File: src/rtl/spi_receiver_pkg.sv
// -----------------------------------------------------------------------------
// spi_receiver_pkg : shared line-coding encodings, states and helpers  (rev 1.0)
// -----------------------------------------------------------------------------
`default_nettype none

package spi_receiver_pkg;

   localparam logic [1:0] DB_5 = 2'b00;
   localparam logic [1:0] DB_6 = 2'b01;
   localparam logic [1:0] DB_7 = 2'b10;
   localparam logic [1:0] DB_8 = 2'b11;

   localparam logic [1:0] PAR_EVEN = 2'b00;
   localparam logic [1:0] PAR_ODD  = 2'b01;
   localparam logic [1:0] PAR_ZERO = 2'b10;
   localparam logic [1:0] PAR_ONE  = 2'b11;

   localparam logic [2:0] ST_IDLE   = 3'd0;
   localparam logic [2:0] ST_START  = 3'd1;
   localparam logic [2:0] ST_DATA   = 3'd2;
   localparam logic [2:0] ST_PARITY = 3'd3;
   localparam logic [2:0] ST_STOP1  = 3'd4;
   localparam logic [2:0] ST_STOP2  = 3'd5;

   localparam int unsigned OVERSAMPLE = 16;
   localparam logic [3:0]  MID_TICK   = 4'(OVERSAMPLE / 2 - 1);
   localparam logic [3:0]  LAST_TICK  = 4'(OVERSAMPLE - 1);

   function automatic logic [3:0] data_width(input logic [1:0] db);
      case (db)
         DB_5:    return 4'd5;
         DB_6:    return 4'd6;
         DB_7:    return 4'd7;
         DB_8:    return 4'd8;
         default: return 4'd8;
      endcase
   endfunction

endpackage

`default_nettype wire

File: src/rtl/spi_baudgen.sv
// -----------------------------------------------------------------------------
// spi_baudgen : oversample prescaler, one-clock tick every clk_div+1 clocks  (rev 1.0)
// -----------------------------------------------------------------------------
`default_nettype none

module spi_baudgen (
   input  logic        clk,
   input  logic        rst,
   input  logic        en,
   input  logic [15:0] clk_div,
   output logic        tick
);

   logic [15:0] cnt_q;
   logic [15:0] cnt_d;

   // Held at the reload value while idle so the first tick is a full period away
   always_comb begin
      cnt_d = cnt_q;
      if (!en || (cnt_q == 16'd0)) begin
         cnt_d = clk_div;
      end else begin
         cnt_d = cnt_q - 16'd1;
      end
   end

   always_ff @(posedge clk) begin
      if (!rst) begin
         cnt_q <= 16'd0;
      end else begin
         cnt_q <= cnt_d;
      end
   end

   assign tick = en && (cnt_q == 16'd0);

endmodule

`default_nettype wire

File: src/rtl/spi_receiver.sv
// -----------------------------------------------------------------------------
// spi_receiver : start/data/parity/stop framed receiver with holding register  (rev 1.0)
// -----------------------------------------------------------------------------
`default_nettype none

module spi_receiver
   import spi_receiver_pkg::*;
#(
   parameter int SYNC_STAGES = 2
) (
   input  logic        clk,
   input  logic        rst,
   input  logic        enable,
   input  logic [15:0] clk_div,
   input  logic [1:0]  data_bits,
   input  logic        par_enable,
   input  logic [1:0]  par_type,
   input  logic        stop_bits,
   input  logic        spi_MISO,
   output logic [7:0]  rx_data,
   output logic        rx_valid,
   input  logic        rx_ready,
   output logic        par_err,
   output logic        frm_err,
   output logic        ovr_err,
   output logic        busy
);

   logic [SYNC_STAGES-1:0] sync_q;
   logic [2:0]             state_q, state_d;
   logic [3:0]             tcnt_q, bitcnt_q;
   logic [7:0]             shreg_q;
   logic                   par_pend_q, frm_pend_q;
   logic [7:0]             data_q, data_d;
   logic                   valid_q, valid_d, perr_q, perr_d, ferr_q, ferr_d, oerr_q, oerr_d;
   logic                   rxs, tick, sample, done, mid_start, par_exp;
   logic [3:0]             width;
   logic [7:0]             word;

   always_ff @(posedge clk) begin
      if (!rst) begin
         sync_q <= '1;
      end else begin
         sync_q <= {sync_q[SYNC_STAGES-2:0], spi_MISO};
      end
   end
   assign rxs = sync_q[SYNC_STAGES-1];

   spi_baudgen u_baudgen (
      .clk     (clk),
      .rst     (rst),
      .en      (busy),
      .clk_div (clk_div),
      .tick    (tick)
   );

   assign width = data_width(data_bits);
   // Bits were shifted in from the top, so realign to the LSB for short words
   assign word  = shreg_q >> (4'd8 - width);

   always_comb begin
      par_exp = 1'b0;
      case (par_type)
         PAR_EVEN: par_exp = ^word;
         PAR_ODD:  par_exp = ~(^word);
         PAR_ZERO: par_exp = 1'b0;
         PAR_ONE:  par_exp = 1'b1;
         default:  par_exp = 1'b0;
      endcase
   end

   always_ff @(posedge clk) begin
      if (!rst) begin
         state_q <= ST_IDLE;
      end else begin
         state_q <= state_d;
      end
   end

   always_comb begin
      state_d = state_q;
      if ((state_q != ST_IDLE) && !enable) begin
         state_d = ST_IDLE;
      end else begin
         case (state_q)
            ST_IDLE:   if (enable && !rxs) state_d = ST_START;
            ST_START:  if (mid_start) state_d = rxs ? ST_IDLE : ST_DATA;
            ST_DATA:   if (sample && (bitcnt_q == 4'd0)) state_d = par_enable ? ST_PARITY : ST_STOP1;
            ST_PARITY: if (sample) state_d = ST_STOP1;
            ST_STOP1:  if (sample) state_d = stop_bits ? ST_STOP2 : ST_IDLE;
            ST_STOP2:  if (sample) state_d = ST_IDLE;
            default:   state_d = ST_IDLE;
         endcase
      end
   end

   always_comb begin
      busy      = (state_q != ST_IDLE);
      mid_start = tick && (state_q == ST_START) && (tcnt_q == MID_TICK);
      sample    = tick && (tcnt_q == LAST_TICK) && busy && (state_q != ST_START);
      done      = sample && enable &&
                  (((state_q == ST_STOP1) && !stop_bits) || (state_q == ST_STOP2));
   end

   always_ff @(posedge clk) begin
      if (!rst) begin
         tcnt_q     <= 4'd0;
         bitcnt_q   <= 4'd0;
         shreg_q    <= 8'd0;
         par_pend_q <= 1'b0;
         frm_pend_q <= 1'b0;
      end else begin
         if (!busy || mid_start) begin
            tcnt_q <= 4'd0;
         end else if (tick) begin
            tcnt_q <= tcnt_q + 4'd1;
         end
         if (!busy) begin
            par_pend_q <= 1'b0;
            frm_pend_q <= 1'b0;
            bitcnt_q   <= width - 4'd1;
         end else if (sample) begin
            case (state_q)
               ST_DATA: begin
                  shreg_q  <= {rxs, shreg_q[7:1]};
                  bitcnt_q <= bitcnt_q - 4'd1;
               end
               ST_PARITY:          if (rxs != par_exp) par_pend_q <= 1'b1;
               ST_STOP1, ST_STOP2: if (!rxs) frm_pend_q <= 1'b1;
               default: ;
            endcase
         end
      end
   end

   always_comb begin
      data_d  = data_q;
      perr_d  = perr_q;
      ferr_d  = ferr_q;
      oerr_d  = oerr_q;
      valid_d = valid_q && !rx_ready;
      if (done) begin
         data_d  = word;
         perr_d  = par_pend_q;
         ferr_d  = frm_pend_q || !rxs;
         oerr_d  = valid_q && !rx_ready;
         valid_d = 1'b1;
      end
   end

   always_ff @(posedge clk) begin
      if (!rst) begin
         data_q  <= 8'd0;
         valid_q <= 1'b0;
         perr_q  <= 1'b0;
         ferr_q  <= 1'b0;
         oerr_q  <= 1'b0;
      end else begin
         data_q  <= data_d;
         valid_q <= valid_d;
         perr_q  <= perr_d;
         ferr_q  <= ferr_d;
         oerr_q  <= oerr_d;
      end
   end

   assign rx_data  = data_q;
   assign rx_valid = valid_q;
   assign par_err  = perr_q;
   assign frm_err  = ferr_q;
   assign ovr_err  = oerr_q;

endmodule

`default_nettype wire

File: config.mk
export PLATFORM = asap7
export DESIGN_NAME = spi_receiver
export DESIGN_NICKNAME = d
export VERILOG_FILES = /design/src/rtl/spi_receiver_pkg.sv /design/src/rtl/spi_baudgen.sv /design/src/rtl/spi_receiver.sv
export SDC_FILE = /design/constraint.sdc
export NUM_CORES = 1
export LEC_CHECK = 0
export ABC_AREA = 1
export BUFFER_PORTS_ARGS = -buffer_cell BUFx2_ASAP7_75t_R
export CAP_MARGIN = 30
export CORE_ASPECT_RATIO = 1.25
export CORE_MARGIN = 1.2
export CORE_UTILIZATION = 64
export CORNER = BC
export DETAILED_ROUTE_END_ITERATION = 8
export PLACE_DENSITY = 0.9
export SETUP_SLACK_MARGIN = 30.0
export SYNTH_ARGS = -nofsm -noshare
export SYNTH_HDL_FRONTEND = slang
export SYNTH_SLANG_ARGS = --single-unit
export TNS_END_PERCENT = 100
File: constraint.sdc
# times in ps, capacitances in fF
create_clock -name clk -period 630 [get_ports clk]
set_input_delay 31.5 -clock clk [delete_from_list [all_inputs] [get_ports clk]]
set_output_delay 31.5 -clock clk [all_outputs]
set_load 2 [all_outputs]
Yosys cells after proc, flatten, opt, wreduce, memory -nomap -nowiden. Cells that the tools add are included.

$add $sub $neg: 5. Equality and inequality tests: 23. Shift-type cells: 1. Multiplexer cells: 17. Bitwise logic cells: 3. Reduce and logical (&&, ||, !) cells: 38.

Operators with widths (count): 3-bit two-way mux (8); 3-bit case mux with 6 select lines (1); 16-bit logical NOT (1); 16-bit two-way mux (1); 4-bit case mux with 4 select lines (1); 16-bit by 1-bit subtractor with 16-bit output, second input constant (1); 1-bit logical AND (13); 4-bit two-way mux (3); 2-bit != test, second input constant (6); 3-bit AND reduction (3); 2-bit == test, second input constant (4); 8-bit XOR reduction (1); 8-bit by 4-bit >> shifter with 8-bit output (1); 4-bit by 1-bit subtractor with 4-bit output, second input constant (2); 3-bit by 2-bit == test with 1-bit output, second input constant (2); 3-bit == test, second input constant (2); 6-bit AND reduction (1); 2-bit OR reduction (3); 1-bit logical NOT (5); 4-bit by 1-bit adder with 4-bit output, second input constant (1); 2-bit by 1-bit == test with 1-bit output, second input constant (2); 4-bit by 3-bit == test with 1-bit output, second input constant (1); 4-bit == test, second input constant (1); 2-bit logical NOT (2); 14 further kinds (21).

Register bits: 51. Output and inout port bits: 13. Word-level logic and storage cells: 100.

Logic depth before layout (Yosys ltp). Gate-level depths: netlist of run 1.

Depth after elaboration: 9. Mapped depth: 13.

By module. A second synthesis of run 1 with hierarchy kept.

Cells, all modules: 416. Area, all modules: 50.403 sq um.

Modules (own cells, without submodules): spi_receiver (instances 1, cells each 270, area each 32.892 sq um, sequential area each 10.206 sq um); spi_baudgen (instances 1, cells each 146, area each 17.511 sq um, sequential area each 4.666 sq um).

Worst setup path before layout of run 1. No wires, ideal clock.

Path kind: flip-flop to flip-flop. Start point: register u_baudgen.cnt_q[0]. End point: register data_q[4] (netlist: rx_data[4]). Library setup time: 15.1 ps. Arrival: 229.9 ps. Setup slack: 385.0 ps. Stages on the path, launching flop included: 13. Buffers on the path: 1. Period minus slack after synthesis: 245.0 ps. Cell sequence: DFFHQNx1 AND2x4 AND3x4 NAND2x2 NOR2x2 NAND2x2 INVx5 NAND3x2 INVx5 NAND2x2 BUFx12f AND2x4 OA21x2.

Longest elaborated chain between the ends: 7.

RTL lines: from (decl) (line spi_baudgen.sv:14) `logic [15:0] cnt_q;`; from (signal assigned) (line spi_baudgen.sv:31) `cnt_q <= cnt_d;`; 16-bit logical NOT (line spi_baudgen.sv:35) `assign tick = en && (cnt_q == 16'd0);`; 1-bit logical AND (line spi_baudgen.sv:35); 1-bit logical AND (3 in a row) (line spi_receiver.sv:100) `sample = tick && (tcnt_q == LAST_TICK) && busy && (state_q != ST_START);`; 1-bit logical AND (2 in a row) (line spi_receiver.sv:101) `done = sample && enable &&`; to (signal assigned) (line spi_receiver.sv:159) `data_q <= data_d;`; to (decl) (line spi_receiver.sv:34) `logic [7:0] data_q, data_d;`.

Every way passes these cells. A chain may end at the register's enable or synchronous reset.

Worst setup path in the final report of run 1.
Start point: register state_q[2]. End point: register bitcnt_q[3].

Longest elaborated chain between the ends: 7.

RTL lines: from (decl) (line spi_receiver.sv:30) `logic [2:0] state_q, state_d;`; from (signal assigned) (line spi_receiver.sv:76) `state_q <= state_d;`; 3-bit nonzero test (line spi_receiver.sv:98) `busy = (state_q != ST_IDLE);`; 1-bit logical AND (line spi_baudgen.sv:35); 1-bit logical AND (3 in a row) (line spi_receiver.sv:100); 2-bit by 1-bit != test with 1-bit output (no line); 2-bit AND reduction (no line); to (signal assigned) (line spi_receiver.sv:121) `bitcnt_q <= width - 4'd1;`; to (signal assigned) (line spi_receiver.sv:126) `bitcnt_q <= bitcnt_q - 4'd1;`; to (decl) (line spi_receiver.sv:31) `logic [3:0] tcnt_q, bitcnt_q;`.

Several ways; a longest one is shown, not always the timed one.

==> results of run 1 <==
-- sequential cells by signal (all words and copies together) (netlist names) --
signal           cells
rx_valid             1
par_err              1
sync_q               2
ovr_err              1
frm_pend_q           1
state_q              3
par_pend_q           1
tcnt_q               4
frm_err              1
u_baudgen.cnt_q     16
bitcnt_q             4
shreg_q              8
rx_data              8
-- per-stage QoR --
| step | hold slack [ps] | area (um2) |
|---|---|---|
| floorplan | 30.4 | 48.3 |
| finish | 2.12 | 53.1 |
| global placement | 30.6 | 52.0 |
| detailed placement | 31.0 | 52.0 |
| CTS | 0.711 | 53.0 |
| global route | 1.36 | 53.1 |
-- where the power goes --
part,internal (uW),switching [uW]
clock,26.5,39.9
sequential,158,20.2
combinational,117,152
-- cell usage in the layout (no fill, tap or decap) --
| cell | instances |
|---|---|
| XNOR2x2_ASAP7_75t_R | 5 |
| AND2x4_ASAP7_75t_R | 4 |
| NAND3x2_ASAP7_75t_R | 1 |
| OR2x2_ASAP7_75t_R | 1 |
| AND3x4_ASAP7_75t_R | 1 |
| XOR2x2_ASAP7_75t_R | 10 |
| NAND2x2_ASAP7_75t_R | 6 |
| OAI21x1_ASAP7_75t_R | 18 |
| NAND2x1_ASAP7_75t_R | 38 |
| BUFx2_ASAP7_75t_R | 49 |
| INVx4_ASAP7_75t_R | 2 |
| BUFx4f_ASAP7_75t_R | 1 |
| NOR2x1_ASAP7_75t_R | 47 |
| AOI21x1_ASAP7_75t_R | 32 |
| NOR2x2_ASAP7_75t_R | 2 |
| AOI211x1_ASAP7_75t_R | 1 |
| INVx1_ASAP7_75t_R | 49 |
| INVx2_ASAP7_75t_R | 2 |
| OR5x1_ASAP7_75t_R | 1 |
| OA21x2_ASAP7_75t_R | 28 |
| AND3x1_ASAP7_75t_R | 28 |
| AND4x2_ASAP7_75t_R | 1 |
| DFFHQNx1_ASAP7_75t_R | 51 |
| OA211x2_ASAP7_75t_R | 7 |
| INVx3_ASAP7_75t_R | 1 |
| BUFx12_ASAP7_75t_R | 1 |
| INVx5_ASAP7_75t_R | 2 |
| AO21x1_ASAP7_75t_R | 21 |
| AND2x2_ASAP7_75t_R | 16 |
| OR3x1_ASAP7_75t_R | 2 |
| AND3x2_ASAP7_75t_R | 1 |
| AND4x1_ASAP7_75t_R | 3 |
| NOR3x1_ASAP7_75t_R | 2 |
| OR4x1_ASAP7_75t_R | 4 |
| NAND3x1_ASAP7_75t_R | 3 |
-- worst max-delay path, stage by stage (launching register included) --
cell                  delay [ps]
DFFHQNx1_ASAP7_75t_R          57
AND3x1_ASAP7_75t_R            56
INVx4_ASAP7_75t_R             22
NAND2x2_ASAP7_75t_R           27
INVx5_ASAP7_75t_R             13
NAND2x2_ASAP7_75t_R           14
NOR2x2_ASAP7_75t_R            27
INVx4_ASAP7_75t_R             18
NAND2x2_ASAP7_75t_R           13
AO21x1_ASAP7_75t_R            20
AOI21x1_ASAP7_75t_R           10
-- worst max-delay path by stage --
stage,from,endpoint,slack [ps],cells after the start
2_1_floorplan,u_baudgen.cnt_q[0],rx_data[4],385,12
3_3_place_gp,state_q[2],bitcnt_q[2],346,10
3_5_place_dp,state_q[2],bitcnt_q[2],341,10
4_1_cts,state_q[2],bitcnt_q[3],340,10
5_1_grt,state_q[2],bitcnt_q[2],325,10
6_report,state_q[2],bitcnt_q[3],336,10
-- Yosys cell counts, drive strengths merged (5+ instances only) --
cell type | count | area share
AND3 | 30 | 0.057
OAI21 | 18 | 0.043
DFFHQN | 51 | 0.31
XOR2 | 10 | 0.033
AOI21 | 32 | 0.077
OA21 | 28 | 0.059
AO21 | 21 | 0.038
INV | 55 | 0.055
BUF | 13 | 0.025
AND2 | 20 | 0.041
OA211 | 7 | 0.017
NOR2 | 49 | 0.091
XNOR2 | 5 | 0.017
NAND2 | 44 | 0.087
-- layout make-up --
class                   count  area (um2)
multi-input cells         283        29.6
repair buffers             44        3.21
clock buffers               7       0.714
inverters                  55        2.64
well taps                  70        2.04
fillers                   374        19.9
clock inverters             1      0.0729
flip-flops and latches     51        14.9
-- routing by layer --
metal,up-vias,GRT usage,wire length (um)
M3,145,0.188,442
M7,-,0,0
M1,1384,-,-
M5,0,0.0229,26
M6,0,0,0
M2,1731,0.159,267
M4,28,0.0256,65
-- logic make-up (layout without fill, tap and decap cells) --
kind of cell           after synthesis  after routing
AO/OA/AOI/OAI                      107            107
XOR/XNOR                            15             15
buffers and inverters               68            107
flip-flops                          51             51
AND/OR/NAND/NOR                    161            161
-- repair_timing --
item,CTS,global route
setup buffers,0,0
hold endpoints to repair,4,1
hold buffers,4,1
==> results.py, run 1 <==
metrics = {
    "drt": {
        "detailroute.via_count": 3288,
        "routed_wire_length_per_instance_um": 1.57,
        "drc": 0,
        "drt_wl_total_um": 801,
        "average_via_count_per_standard_cell": 6.43,
        "drt_first_pass_iters": 6,
        "antenna_left": 0,
        "detailed_route_iter0_violations": 45,
    },
    "yosys": {
        "synth.cell_area_um2": 48.3,
        "synth_warnings": 1,
        "synth_simple_gate_area_frac": 0.324,
        "synthAdderAreaFrac": 0,
        "synth_xor_xnor_area_share": 0.0498,
        "synth_comb_area_leader": "simple AND/OR/NAND/NOR gates",
        "synth-async-reset-ratio": 0,
        "postSynthCellCount": 402,
        "synth-compound-area-share": 0.239,
        "seq_area_frac_synth": 0.308,
        "synthesis.nets": 429,
        "synth.distinct_cells": 35,
        "synth_ff_type": "DFFHQNx1_ASAP7_75t_R",
        "avgSynthCellArea_um2": 0.120,
        "ys_seq_elements": 51,
    },
    "sta": {
        "min_period_over_period": 0.467,
        "fin_skew_ps": 4.76,
        "timing.final.ws_setup_ps": 336,
        "worst_pin_slew_ps": 123,
        "setup-violations-final": 0,
        "finalSetupTns_ps": 0,
        "final-hold-violation-count": 0,
        "maximum_operating_frequency_ghz": 3.40,
        "drv_slew": 0,
        "maxSlewHeadroom": 0.615,
        "rsz0062_at_grt": "false",
        "period_needed_ps": 294,
    },
    "clock_tree": {
        "clock-root-buffer": "BUFx2_ASAP7_75t_R",
        "cts_tree": "done",
        "cts_made_buffers": 5,
        "clock_latency_ps": 43,
        "clockBufferDepth": 2,
        "cts.htree.levels": 2,
        "path_clk_slew_ps": 35,
        "clkSinkCount": 51,
        "postCtsResizedCells": 0,
    },
    "cells_and_area": {
        "drive_gt1_frac": 0.320,
        "syn_to_final_growth_pct": 9.99,
        "final_cells": 511,
        "final_core_util": 0.728,
        "insertedDiodeCount": 0,
        "num-nets-final": 467,
    },
    "flow_run": {
        "drv_cap": 0,
    },
    "die": {
        "die_w_um": 10.2,
        "effective_utilization_at_floorplan": 0.662,
        "die_area_um2": 123,
        "dieHeight_um": 12.1,
        "num_rows": 35,
        "top_ports": 40,
        "standard_cell_core_area_um2": 73.0,
    },
    "pwr": {
        "p_per_area_mw_per_mm2": 9660,
        "p_leak_uw": 0.0335,
        "worst_ir_drop_vdd_v": 0.00278,
        "design_power_total_uw": 513,
    },
    "worst_hold_path": {
        "holdCritPathClass": "primary input to flip-flop",
        "min_delay_path_depth": 3,
        "hold_end": "u_baudgen.cnt_q[15]",
        "hold_path_start": "clk_div[15]",
    },
    "setup_path": {
        "cp-start-kind": "flip-flop",
        "worst_r2r_endpoint": "bitcnt_q[3]",
        "timing.reg2reg.setup_slack_ps": 336,
        "path_max_fanout": 13,
        "reg2reg_depth": 10,
        "reg2reg_from": "state_q[2]",
        "crit_required_ps": 663,
        "worstPathArrival_ps": 327,
        "kind_of_critical_path": "flip-flop to flip-flop",
        "worstSetupEndpointType": "flip-flop",
    },
    "placed_design": {
        "place.port_buffers": 39,
        "post-place-ws_ps": 341,
        "place_hpwl_um": 648,
        "globalplace.congestion": 0.575,
        "numPlacedInstances": 498,
    },
    "global_routing": {
        "via_count_of_the_first_global_routing_pass": 3175,
        "grt_overflow": 0,
        "grt_first_pass_wirelength_mm": 1.34,
        "grt_start_max_net_pins": 37,
        "grt_use_total": 0.0824,
    },
    "run_status": {
        "outcome": "complete, no violations",
    },
}
Power figures use the tool's default switching activity.
==> inputs of run 2 (changes only) <==
Settings changed: CORE_UTILIZATION 64 to 54, PLACE_DENSITY 0.9 to 0.82.
Clock period 630 ps to 240 ps, I/O delays scaled along.
==> results.py, run 2 (synthesis results as in run 1) <==
metrics = {
    "flow_run": {
        "drv_cap": 0,
    },
    "worst_hold_path": {
        "hold_end": "frm_err",
        "holdCritPathClass": "primary input to flip-flop",
        "min_delay_path_depth": 3,
        "hold_path_start": "rst",
    },
    "clock_tree": {
        "clock-root-buffer": "BUFx2_ASAP7_75t_R",
        "cts_made_buffers": 5,
        "cts_tree": "done",
        "cts.htree.levels": 2,
        "path_clk_slew_ps": 36,
        "clockBufferDepth": 2,
        "clock_latency_ps": 44,
        "clkSinkCount": 51,
    },
    "setup_path": {
        "cp-start-kind": "flip-flop",
        "kind_of_critical_path": "flip-flop to flip-flop",
        "path_max_fanout": 11,
        "reg2reg_from": "state_q[0]",
        "worstSetupEndpointType": "flip-flop",
        "reg2reg_depth": 8,
        "timing.reg2reg.setup_slack_ps": 18,
        "worst_r2r_endpoint": "bitcnt_q[3]",
        "worstPathArrival_ps": 256,
        "crit_required_ps": 273,
    },
    "sta": {
        "fin_skew_ps": 5.17,
        "maxSlewHeadroom": 0.756,
        "rsz0062_at_grt": "true",
        "period_needed_ps": 222,
        "final-hold-violation-count": 0,
        "drv_slew": 0,
        "maximum_operating_frequency_ghz": 4.50,
        "worst_pin_slew_ps": 78.1,
        "setup-violations-final": 0,
        "finalSetupTns_ps": 0,
        "timing.final.ws_setup_ps": 17.6,
        "min_period_over_period": 0.927,
    },
    "cells_and_area": {
        "syn_to_final_growth_pct": 28.0,
        "layout_commonest_cell": "BUFx2_ASAP7_75t_R",
        "final_cells": 601,
        "final.fill_count": 385,
        "register_bank_with_the_most_flops": "u_baudgen.cnt_q",
        "num-nets-final": 551,
        "insertedDiodeCount": 0,
        "drive_gt1_frac": 0.470,
        "largest_reg_flops": 16,
        "final_core_util": 0.720,
        "layout_common_cells": "81 x BUFx2_ASAP7_75t_R, 47 x BUFx3_ASAP7_75t_R, 46 x INVx1_ASAP7_75t_R, 46 x DFFHQNx1_ASAP7_75t_R, 38 x NOR2x1_ASAP7_75t_R",
    },
    "global_routing": {
        "grt_use_total": 0.0846,
        "via_count_of_the_first_global_routing_pass": 3681,
        "grt_start_max_net_pins": 36,
        "grt_overflow": 0,
        "grt_first_pass_wirelength_mm": 1.57,
    },
    "placed_design": {
        "globalplace.congestion": 0.556,
        "place.port_buffers": 39,
        "place_hpwl_um": 687,
        "numPlacedInstances": 524,
        "post-place-ws_ps": 5.48,
    },
    "die": {
        "die_area_um2": 141,
        "die_w_um": 10.9,
        "effective_utilization_at_floorplan": 0.562,
        "standard_cell_core_area_um2": 85.9,
        "top_ports": 40,
        "dieHeight_um": 13.0,
        "num_rows": 38,
    },
    "drt": {
        "drc": 0,
        "drt_first_pass_iters": 4,
        "detailed_route_iter0_violations": 55,
        "detailroute.via_count": 3787,
        "antenna_left": 0,
        "routed_wire_length_per_instance_um": 1.64,
        "drt_wl_total_um": 988,
        "average_via_count_per_standard_cell": 6.30,
    },
    "run_status": {
        "outcome": "complete, no violations",
    },
    "pwr": {
        "p_leak_uw": 0.0423,
        "p_per_area_mw_per_mm2": 24400,
        "worst_ir_drop_vdd_v": 0.00695,
    },
}
[run 2: area by class of cell]
cell class | count | area [um2] | share of cell area
clock buffer | 7 | 0.875 | 0.0141
clock inverter | 1 | 0.0729 | 0.00118
inverter | 55 | 2.71 | 0.0439
multi-input combinational | 285 | 30.9 | 0.499
sequential | 51 | 14.9 | 0.242
tap | 76 | 2.22 | 0.0358
timing repair buffer | 126 | 10.2 | 0.164
[run 2: layer usage]
layer  vias up  global-route usage  routed length (um)
M1        1554                   -                   -
M2        2021               0.153                 322
M3         185               0.210                 571
M4          27              0.0195                  66
M5           0              0.0225                  28
M6           0                   0                   0
M7           -                   0                   0
[run 2: worst max path at each step]
stage	start	to	slack, ps	depth (start not counted)
after global routing	u_baudgen.cnt_q[1]	bitcnt_q[0]	12	13
after CTS	u_baudgen.cnt_q[1]	bitcnt_q[2]	14	12
after floorplan	u_baudgen.cnt_q[0]	rx_data[4]	-5	12
final	state_q[0]	bitcnt_q[3]	18	8
after global placement	u_baudgen.cnt_q[1]	bitcnt_q[0]	10	13
after detailed placement	u_baudgen.cnt_q[1]	bitcnt_q[0]	5	13
[run 2: per-stage QoR]
| step | hold WS (ps) | cell area (um2) | total power, uW |
|---|---|---|---|
| after global routing | 1.19 | 61.8 | 1550 |
| final | 1.41 | 61.8 | 1510 |
| after global placement | 28.5 | 54.0 | 1220 |
| after detailed placement | 28.6 | 54.0 | 1230 |
| after floorplan | 14.7 | 48.4 | 1120 |
| after CTS | 0.289 | 59.6 | 1470 |
[run 2: repair_timing]
item | CTS | global route
hold buffers | 34 | 1
endpoints found under the hold margin | 22 | 2
setup buffers | 16 | 14
resized for setup | 16 | 14
cloned | 3 | 1
pin swaps | 21 | 16
setup endpoints to repair | 40 | 37
[run 2: worst max-delay path, stage by stage, from the launching register on]
cell	delay, ps
DFFHQNx1_ASAP7_75t_R	49
AND3x1_ASAP7_75t_R	23
BUFx3_ASAP7_75t_R	25
AND3x1_ASAP7_75t_R	17
AOI21x1_ASAP7_75t_R	14
AND3x1_ASAP7_75t_R	26
XNOR2x2_ASAP7_75t_R	26
AO21x1_ASAP7_75t_R	17
AOI21x1_ASAP7_75t_R	9
[run 2: report_power, final]
group / internal, uW / switching (uW) / total, uW
Clock: 92.1 / 110 / 202
Combinational: 400 / 451 / 851
Sequential: 415 / 43.0 / 458
Total: 906 / 605 / 1510
